`config.mk`:
```
export PLATFORM = asap7
export DESIGN_NAME = toggle_pulse_receiver
export DESIGN_NICKNAME = d
export VERILOG_FILES = /design/src/rtl/toggle_link_pkg.sv /design/src/rtl/sync_chain.sv /design/src/rtl/toggle_pulse_receiver.sv
export SDC_FILE = /design/constraint.sdc
export NUM_CORES = 1
export LEC_CHECK = 0
export BUFFER_PORTS_ARGS = -buffer_cell BUFx2_ASAP7_75t_R
export CAP_MARGIN = 20
export CORE_AREA = 1 1 5.1 5.3
export CORNER = TC
export DETAILED_ROUTE_END_ITERATION = 10
export DIE_AREA = 0 0 6.1 6.3
export MAX_ROUTING_LAYER = M5
export PLACE_DENSITY = 0.66
export SLEW_MARGIN = 20
export SYNTH_ARGS = -nofsm -noshare
export SYNTH_HDL_FRONTEND = slang
export SYNTH_HIERARCHICAL = 1
export SYNTH_MINIMUM_KEEP_SIZE = 0
export SYNTH_SLANG_ARGS = --single-unit
```
`constraint.sdc`:
```
# times in ps, capacitances in fF
create_clock -name clk -period 308 [get_ports clk]
set_input_delay 77 -clock clk [delete_from_list [all_inputs] [get_ports clk]]
set_output_delay 77 -clock clk [all_outputs]
set_load 10 [all_outputs]
```
`src/rtl/toggle_link_pkg.sv`:
```
// Shared constants for the two-phase toggle event link, so the sender-side wrapper
// and the receiver agree on defaults and legal parameter ranges.
package toggle_link_pkg;

  localparam int unsigned TOG_SYNC_STAGES_DEF = 2;
  localparam int unsigned TOG_CNT_WIDTH_DEF   = 3;

  localparam int unsigned TOG_SYNC_STAGES_MIN = 2;
  localparam int unsigned TOG_SYNC_STAGES_MAX = 4;
  localparam int unsigned TOG_CNT_WIDTH_MIN   = 1;
  localparam int unsigned TOG_CNT_WIDTH_MAX   = 16;

  function automatic bit tog_params_legal(int unsigned sync_stages, int unsigned cnt_width);
    return (sync_stages >= TOG_SYNC_STAGES_MIN) && (sync_stages <= TOG_SYNC_STAGES_MAX) &&
           (cnt_width >= TOG_CNT_WIDTH_MIN) && (cnt_width <= TOG_CNT_WIDTH_MAX);
  endfunction

endpackage

```
`src/rtl/sync_chain.sv`:
```
// Multi-flop synchronizer for a single asynchronous bit; reused by the debouncer input.
module sync_chain
  import toggle_link_pkg::*;
#(
  parameter int unsigned DEPTH = TOG_SYNC_STAGES_DEF
) (
  input  logic clk,
  input  logic RSTN,
  input  logic d_i,
  output logic q_o
);

  logic [DEPTH-1:0] s_q;

  always_ff @(posedge clk or negedge RSTN) begin
    if (!RSTN) begin
      s_q <= '0;
    end else begin
      s_q <= {s_q[DEPTH-2:0], d_i};
    end
  end

  assign q_o = s_q[DEPTH-1];

endmodule

```
`src/rtl/toggle_pulse_receiver.sv`:
```
// Receiver for a two-phase toggle link: synchronizes the toggle, emits one pulse per
// transition, counts events and returns a toggle acknowledge to the sender.
module toggle_pulse_receiver
  import toggle_link_pkg::*;
#(
  parameter int unsigned SYNC_STAGES = TOG_SYNC_STAGES_DEF,
  parameter int unsigned CNT_WIDTH   = TOG_CNT_WIDTH_DEF
) (
  input  logic                 clk,
  input  logic                 RSTN,
  input  logic                 tog_in,
  input  logic                 clr,
  output logic                 pulse,
  output logic                 ack_tog,
  output logic [CNT_WIDTH-1:0] count,
  output logic                 overflow
);

  logic                 sync;
  logic                 evt;
  logic                 prev_q;
  logic                 pulse_q, pulse_d;
  logic                 ack_q, ack_d;
  logic [CNT_WIDTH-1:0] count_q, count_d;
  logic                 ovf_q, ovf_d;

  sync_chain #(
    .DEPTH (SYNC_STAGES)
  ) u_sync_chain (
    .clk  (clk),
    .RSTN (RSTN),
    .d_i  (tog_in),
    .q_o  (sync)
  );

  assign evt = sync ^ prev_q;

  always_comb begin
    pulse_d = evt;
    ack_d   = ack_q ^ evt;
    count_d = count_q;
    ovf_d   = ovf_q;
    // Clear wins over a coincident wrap, but the colliding event itself still counts.
    if (clr) begin
      count_d = CNT_WIDTH'(evt);
      ovf_d   = 1'b0;
    end else if (evt) begin
      count_d = count_q + CNT_WIDTH'(1);
      ovf_d   = ovf_q | (&count_q);
    end
  end

  always_ff @(posedge clk or negedge RSTN) begin
    if (!RSTN) begin
      prev_q  <= 1'b0;
      pulse_q <= 1'b0;
      ack_q   <= 1'b0;
      count_q <= '0;
      ovf_q   <= 1'b0;
    end else begin
      prev_q  <= sync;
      pulse_q <= pulse_d;
      ack_q   <= ack_d;
      count_q <= count_d;
      ovf_q   <= ovf_d;
    end
  end

  assign pulse    = pulse_q;
  assign ack_tog  = ack_q;
  assign count    = count_q;
  assign overflow = ovf_q;

endmodule
```
==> results.sh, run 1 <==
export IMPL_post_cts_repair_setup_buffers=0
export IMPL_r2r_start="u_sync_chain/s_q[1]"
export IMPL_track_usage_pct=4.049
export IMPL_ys_warn_count=33
export IMPL_grt_start_max_net_pins=10
export IMPL_postRouteWirelength_um=76
export IMPL_hp_class="input pin to asynchronous set/reset pin"
export IMPL_max_stage_delay_ps=74
export IMPL_max_freq_ghz=3.979
export IMPL_hold_buffers=0
export IMPL_die_h_um=6.300
export IMPL_tightest_slew_ps=50.51
export IMPL_routed_via_density=4.024
export IMPL_cp_num_buf_inv=2
export IMPL_yosys_area_top_type="DFFASRHQNx1"
export IMPL_wl_m2_um=27
export IMPL_coreArea_um2=16.40
export IMPL_finalSetupViolCount=0
export IMPL_crit_family="flip-flops"
export IMPL_drc=0
export IMPL_die_x_um=6.100
export IMPL_synth_main_ff_cell="DFFASRHQNx1"
export IMPL_dpl_cell_count=79
export IMPL_fin_cells=83
export IMPL_netlist_instances=33
export IMPL_yosys_cell_count_top_type="DFFASRHQNx1"
export IMPL_initial_core_util_pct=32.80
export IMPL_path_class="register to output port"
export IMPL_end_kind="output port"
export IMPL_worstSetupStartpointType="register"
export IMPL_clk_pin_slew_ps=18
export IMPL_ys_top_cells_by_area="DFFASRHQNx1 (63%), XNOR2x2 (6.0%), INVx1 (5.7%)"
export IMPL_rsz0062_at_grt="no"
export IMPL_regToRegSetupSlack_ps=119
export IMPL_io_pins=10
export IMPL_dr_wl_m4_um=9
export IMPL_finalHoldViolCount=0
export IMPL_vias=334
export IMPL_rows=15
export IMPL_ant_nets=0
export IMPL_period_needed_ps=251.3
export IMPL_cts_inserted_buffers=3
export IMPL_cts_buffer_depth=2
export IMPL_clock_sinks=9
export IMPL_utilization_pct=45.78
export IMPL_p_leak_nw=4.193
export IMPL_ys_seq_area_share_pct=63.41
export IMPL_drt_initial_drc_count=0
export IMPL_crit_required_ps=231
export IMPL_wl_per_cell_um=0.9157
export IMPL_dpl_hpwl_um=61
export IMPL_synth_area_per_cell_um2=0.1630
export IMPL_drt_pass1_iter_count=1
export IMPL_status="complete, no violations"
export IMPL_arrival_ps=174
export IMPL_power_density_mw_per_mm2=13170
export IMPL_cts_tree="done"
export IMPL_async_flop_share_pct=100.0
export IMPL_cts_resized=0
export IMPL_ir_worst_vdd_v=0.003608
export IMPL_worstPathCellList="INVx1, BUFx2"
export IMPL_final_nets=58
export IMPL_cap_violations=0
export IMPL_finalCritPeriodShare_pct=81.60
export IMPL_grt_overflow_total=0
export IMPL_slowest_stage="DFFASRHQNx1"
export IMPL_n_antenna_cell=0
export IMPL_reg2reg_depth=5
export IMPL_report_final_slew_viol_count=0
export IMPL_ys_top_cells_by_count="DFFASRHQNx1 (9), INVx1 (7)"
export IMPL_port_buffers=9
export IMPL_synth_top_cell_area_share_pct=63.41
export IMPL_htreeDepth=1
export IMPL_gp_congestion=0.4729
export IMPL_synthDistinctLibCells=13
export IMPL_wl_m3_um=35
export IMPL_cts_root_buf="BUFx2"
export IMPL_grt_pass1_vias=334
export IMPL_relSlewSlack_pct=84.22
export IMPL_setup_tns_ps=0
export IMPL_path_max_fanout=4
export IMPL_clk_latency_ps=39
export IMPL_syn_area_um2=5.380
export IMPL_r2r_end="count[1]"
export IMPL_drive_above_1_share_pct=39.62
export IMPL_syn_to_final_growth_pct=39.57
export IMPL_grt_pass1_wl_um=135
export IMPL_fp_dieArea_um2=38.43
export IMPL_skew_ps=2.458
export IMPL_ys_seq_elements=9
[cells in the final DEF (no fill, tap or decap), drive strengths merged]
cell       Yosys  routed
OR4            1       1
NAND2          1       1
BUF            0      13
AND3           2       2
AO21           2       2
XNOR2          2       2
DFFASRHQN      9       9
TIEHI          2       9
AOI21          1       1
NOR2           2       2
INV           10      10
XOR2           1       1
[worst reg2reg max path, stage delays in order (launching register included)]
cell	delay, ps
DFFASRHQNx1	64
INVx3	12
XOR2x2	34
INVx4	13
AO21x1	20
AND3x2	28
[cell type report]
type                       count  area [µm²]
fill                          96       8.894
sequential                     9       3.412
multi-input combinational     12       1.341
tap                           30      0.8748
timing repair buffer           9      0.6561
inverter                      10      0.5395
tie                            9      0.3937
clock buffer                   4      0.2916
[stage by stage]
| step | area, µm² | hold WS [ps] | power, W | setup slack (ps) |
|---|---|---|---|---|
| detailed placement | 7.217 | 52.65 | 0.00007499 | 101.6 |
| CTS | 7.509 | 32.67 | 0.00009973 | 55.51 |
| global route | 7.509 | 30.56 | 0.0001023 | 49.75 |
| finish | 7.509 | 32.85 | 0.00009891 | 56.67 |
| floorplan | 5.686 | 51.39 | 0.00006750 | 105.3 |
| global placement | 7.217 | 51.97 | 0.00007475 | 103.4 |
[cells by family after synthesis]
group	share of synthesized area [%]
xor gates and xnor gates	8.943
and+or+nand+nor	10.57
DFF	63.41
AOI/OAI and AO/OA	5.420
buffers and inverters	10.03
other	1.626
[report_power, final]
group	total (W)	internal, W	switching (W)
registers	0.0000376	0.0000335	0.00000405
logic	0.0000365	0.0000120	0.0000246
clock network	0.0000248	0.0000131	0.0000117
[how the worst max path moves through the flow]
stage,from,end,depth (start not counted)
after floorplan,count[0],count[0],1
after global placement,count[0],count[0],2
after detailed placement,count[0],count[0],2
after CTS,count[0],count[0],2
after global routing,count[0],count[0],2
final,count[0],count[0],2
[flip-flops by register name, summed over array words and instances, names as in the netlist]
signal            count
prev_q                1
overflow              1
pulse                 1
u_sync_chain/s_q      2
count                 3
ack_tog               1
[per-layer routing]
layer	global-route usage, %	share of wire [%]	vias to the layer above
M2	4.707	36	183
M1	-	-	124
M6	-	0	0
M4	3.096	12	10
M5	2.394	5.3	0
M7	-	0	-
M3	5.452	46	17
Power figures use the tool's default switching activity.
==> inputs of run 2 (changes only) <==
--- a/config.mk
+++ b/config.mk
@@ -5,14 +5,14 @@
 export SDC_FILE = /design/constraint.sdc
 export NUM_CORES = 1
 export LEC_CHECK = 0
+export ABC_AREA = 1
 export BUFFER_PORTS_ARGS = -buffer_cell BUFx2_ASAP7_75t_R
 export CAP_MARGIN = 20
-export CORE_AREA = 1 1 5.1 5.3
+export CORE_UTILIZATION = 35
 export CORNER = TC
 export DETAILED_ROUTE_END_ITERATION = 10
-export DIE_AREA = 0 0 6.1 6.3
 export MAX_ROUTING_LAYER = M5
-export PLACE_DENSITY = 0.66
+export PLACE_DENSITY = 0.67
 export SLEW_MARGIN = 20
 export SYNTH_ARGS = -nofsm -noshare
 export SYNTH_HDL_FRONTEND = slang
==> constraint.sdc (replaced) <==
# times in ps, capacitances in fF
create_clock -name clk -period 245 [get_ports clk]
set_input_delay 61.25 -clock clk [delete_from_list [all_inputs] [get_ports clk]]
set_output_delay 61.25 -clock clk [all_outputs]
set_load 10 [all_outputs]
==> run 2 against run 1 <==
Net effect: critical path depth unchanged; combinational power up 52%; power up 35%; worst hold slack worse by 18 ps; non-clock buffer count up 3; clock power up 30%; die area up 6.1%; via count up 20%; cell count up 12%; setup slack worse by 52 ps; critical endpoint is now count[2].
==> results.sh, run 2 <==
export IMPL_r2r_start="u_sync_chain/s_q[1]"
export IMPL_htreeDepth=1
export IMPL_p_leak_nw=5.498
export IMPL_synthDistinctLibCells=15
export IMPL_report_final_slew_viol_count=0
export IMPL_io_pins=10
export IMPL_routed_via_density=4.323
export IMPL_initial_core_util_pct=38.50
export IMPL_cts_tree="done"
export IMPL_fp_dieArea_um2=40.78
export IMPL_hp_class="input pin to asynchronous set/reset pin"
export IMPL_power_switching_w=0.00005693
export IMPL_syn_area_um2=6.736
export IMPL_die_x_um=6.386
export IMPL_track_usage_pct=4.440
export IMPL_grt_overflow_total=0
export IMPL_drt_initial_drc_count=10
export IMPL_netlist_instances=42
export IMPL_hold_buffers=0
export IMPL_yosys_area_top_type="DFFASRHQNx1"
export IMPL_final_cell_mix="BUFx2 (12), DFFASRHQNx1 (9), TIEHIx1 (9), INVx1 (7), OAI21x1 (6)"
export IMPL_cts_buffer_depth=2
export IMPL_yosys_cell_count_top_type="DFFASRHQNx1"
export IMPL_drive_above_1_share_pct=38.10
export IMPL_total_power_w=0.0001333
export IMPL_syn_to_final_growth_pct=33.33
export IMPL_dr_wl_m4_um=6
export IMPL_ys_warn_count=33
export IMPL_grt_pass1_wl_um=168
export IMPL_cts_inserted_buffers=3
export IMPL_die_h_um=6.386
export IMPL_grt_pass1_vias=372
export IMPL_ys_top_cells_by_area="DFFASRHQNx1 (51%), OAI21x1 (10%), NAND3x1 (9.5%)"
export IMPL_status="complete, no violations"
export IMPL_final_common_cell="BUFx2"
export IMPL_path_max_fanout=3
export IMPL_seq_power_share_pct=34.1
export IMPL_drt_pass1_iter_count=2
export IMPL_postRouteWirelength_um=101
export IMPL_crit_required_ps=184
export IMPL_skew_ps=3.600
export IMPL_comb_power_share_pct=41.7
export IMPL_reg2reg_depth=5
export IMPL_wl_m3_um=49
export IMPL_routed_top_layer="M5"
export IMPL_tightest_slew_ps=70.23
export IMPL_dp_slack_ps=41.26
export IMPL_gp_congestion=0.5073
export IMPL_dpl_hpwl_um=78.80
export IMPL_cts_root_buf="BUFx2"
export IMPL_rows=15
export IMPL_n_antenna_cell=0
export IMPL_ys_seq_area_share_pct=50.65
export IMPL_max_freq_ghz=4.165
export IMPL_ant_nets=0
export IMPL_power_internal_w=0.00007633
export IMPL_port_buffers=9
export IMPL_worstSetupStartpointType="register"
export IMPL_relSlewSlack_pct=78.05
export IMPL_period_needed_ps=240.1
export IMPL_coreArea_um2=17.50
export IMPL_p_sw_share_pct=42.72
export IMPL_crit_start="count[2]"
export IMPL_clock_sinks=9
export IMPL_final_nets=68
export IMPL_end_kind="output port"
export IMPL_synth_area_per_cell_um2=0.1604
export IMPL_holdWs_ps=14.87
export IMPL_ir_worst_vdd_v=0.003626
export IMPL_grt_start_max_net_pins=10
export IMPL_clk_latency_ps=40
export IMPL_arrival_ps=179
export IMPL_clk_pin_slew_ps=20
export IMPL_cap_violations=0
export IMPL_drc=0
export IMPL_path_class="register to output port"
export IMPL_fillers=92
export IMPL_wl_per_cell_um=1.086
export IMPL_largest_reg_flops=3
export IMPL_finalCritPeriodShare_pct=97.99
export IMPL_ys_seq_elements=9
export IMPL_setup_slack_ps=4.928
export IMPL_vias=402
export IMPL_synth_main_ff_cell="DFFASRHQNx1"
export IMPL_wl_m2_um=39
export IMPL_clkPwrFrac_pct=24.3
export IMPL_ys_top_cells_by_count="DFFASRHQNx1 (9), INVx1 (7), OAI21x1 (6)"
export IMPL_power_density_mw_per_mm2=14840
export IMPL_finalHoldViolCount=0
export IMPL_synth_top_cell_area_share_pct=50.65
export IMPL_finalSetupViolCount=0
export IMPL_async_flop_share_pct=100.0
==> run 2: changes by cell type after synthesis, sizes merged, moves of 2 or more <==
cell	delta
XOR2	+2
NAND3	+4
OAI21	+6
BUF	+2
AND3	-2
==> run 2: what timing repair did <==
| action | in CTS | in global routing |
|---|---|---|
| setup endpoints to repair | 1 | 1 |
| setup buffers | 0 | 1 |
| cloned | 0 | 0 |
| gates resized for setup | 1 | 0 |
==> run 2: through the flow <==
step	TNS (ps)	instances	area, µm²	utilization, %
after floorplan	0	49	7.042	-
after global placement	0	88	8.588	49.08
after detailed placement	0	88	8.588	49.08
after CTS	0	92	8.894	50.83
after global routing	-0.4823	93	8.981	51.33
final	0	93	8.981	51.33
==> run 2: path summary, 6_finish.rpt <==
kind | slack [ps] | end
max reg2reg | 63 | count[1]
min in group clk | 23 | u_sync_chain/s_q[0]
max | 5 | count[2]
min reg2reg | 47 | u_sync_chain/s_q[1]
min | 15 | count[0]
max in group asynchronous | 213 | u_sync_chain/s_q[0]
==> run 2: final cells by class <==
class	count	area, µm²	area share (%)
clock buffer	4	0.2916	3.247
inverter	10	0.5249	5.844
timing repair buffer	12	0.9331	10.39
tie	9	0.3937	4.383
multi-input combinational	19	2.552	28.41
tap	30	0.8748	9.740
sequential	9	3.412	37.99
==> run 2: per-layer routing <==
metal | vias to the layer above | track usage [%]
M1 | 156 | -
M2 | 210 | 6.797
M3 | 27 | 6.206
M4 | 9 | 1.224
M5 | 0 | 2.711
M6 | 0 | -
M7 | - | -
==> run 2: logic make-up after synthesis <==
kind of cell	synth area share, %
AO/OA/AOI/OAI	11.69
other	1.299
buffers and inverters	10.17
AND/OR/NAND/NOR	16.67
flip-flops	50.65
XOR/XNOR	9.524
==> run 2: power groups by stage <==
stage	combinational, W	sequential (W)	clock [W]
2_1_floorplan	0.0000452	0.0000457	0
3_3_place_gp	0.0000543	0.0000463	0
3_5_place_dp	0.0000544	0.0000465	0
4_1_cts	0.0000548	0.0000456	0.0000330
5_1_grt	0.0000572	0.0000458	0.0000347
6_report	0.0000555	0.0000454	0.0000323
==> run 2: worst max-delay path: stages (launching register included) <==
cell and delay [ps]:
DFFASRHQNx1 72, INVx1 29, BUFx3 37
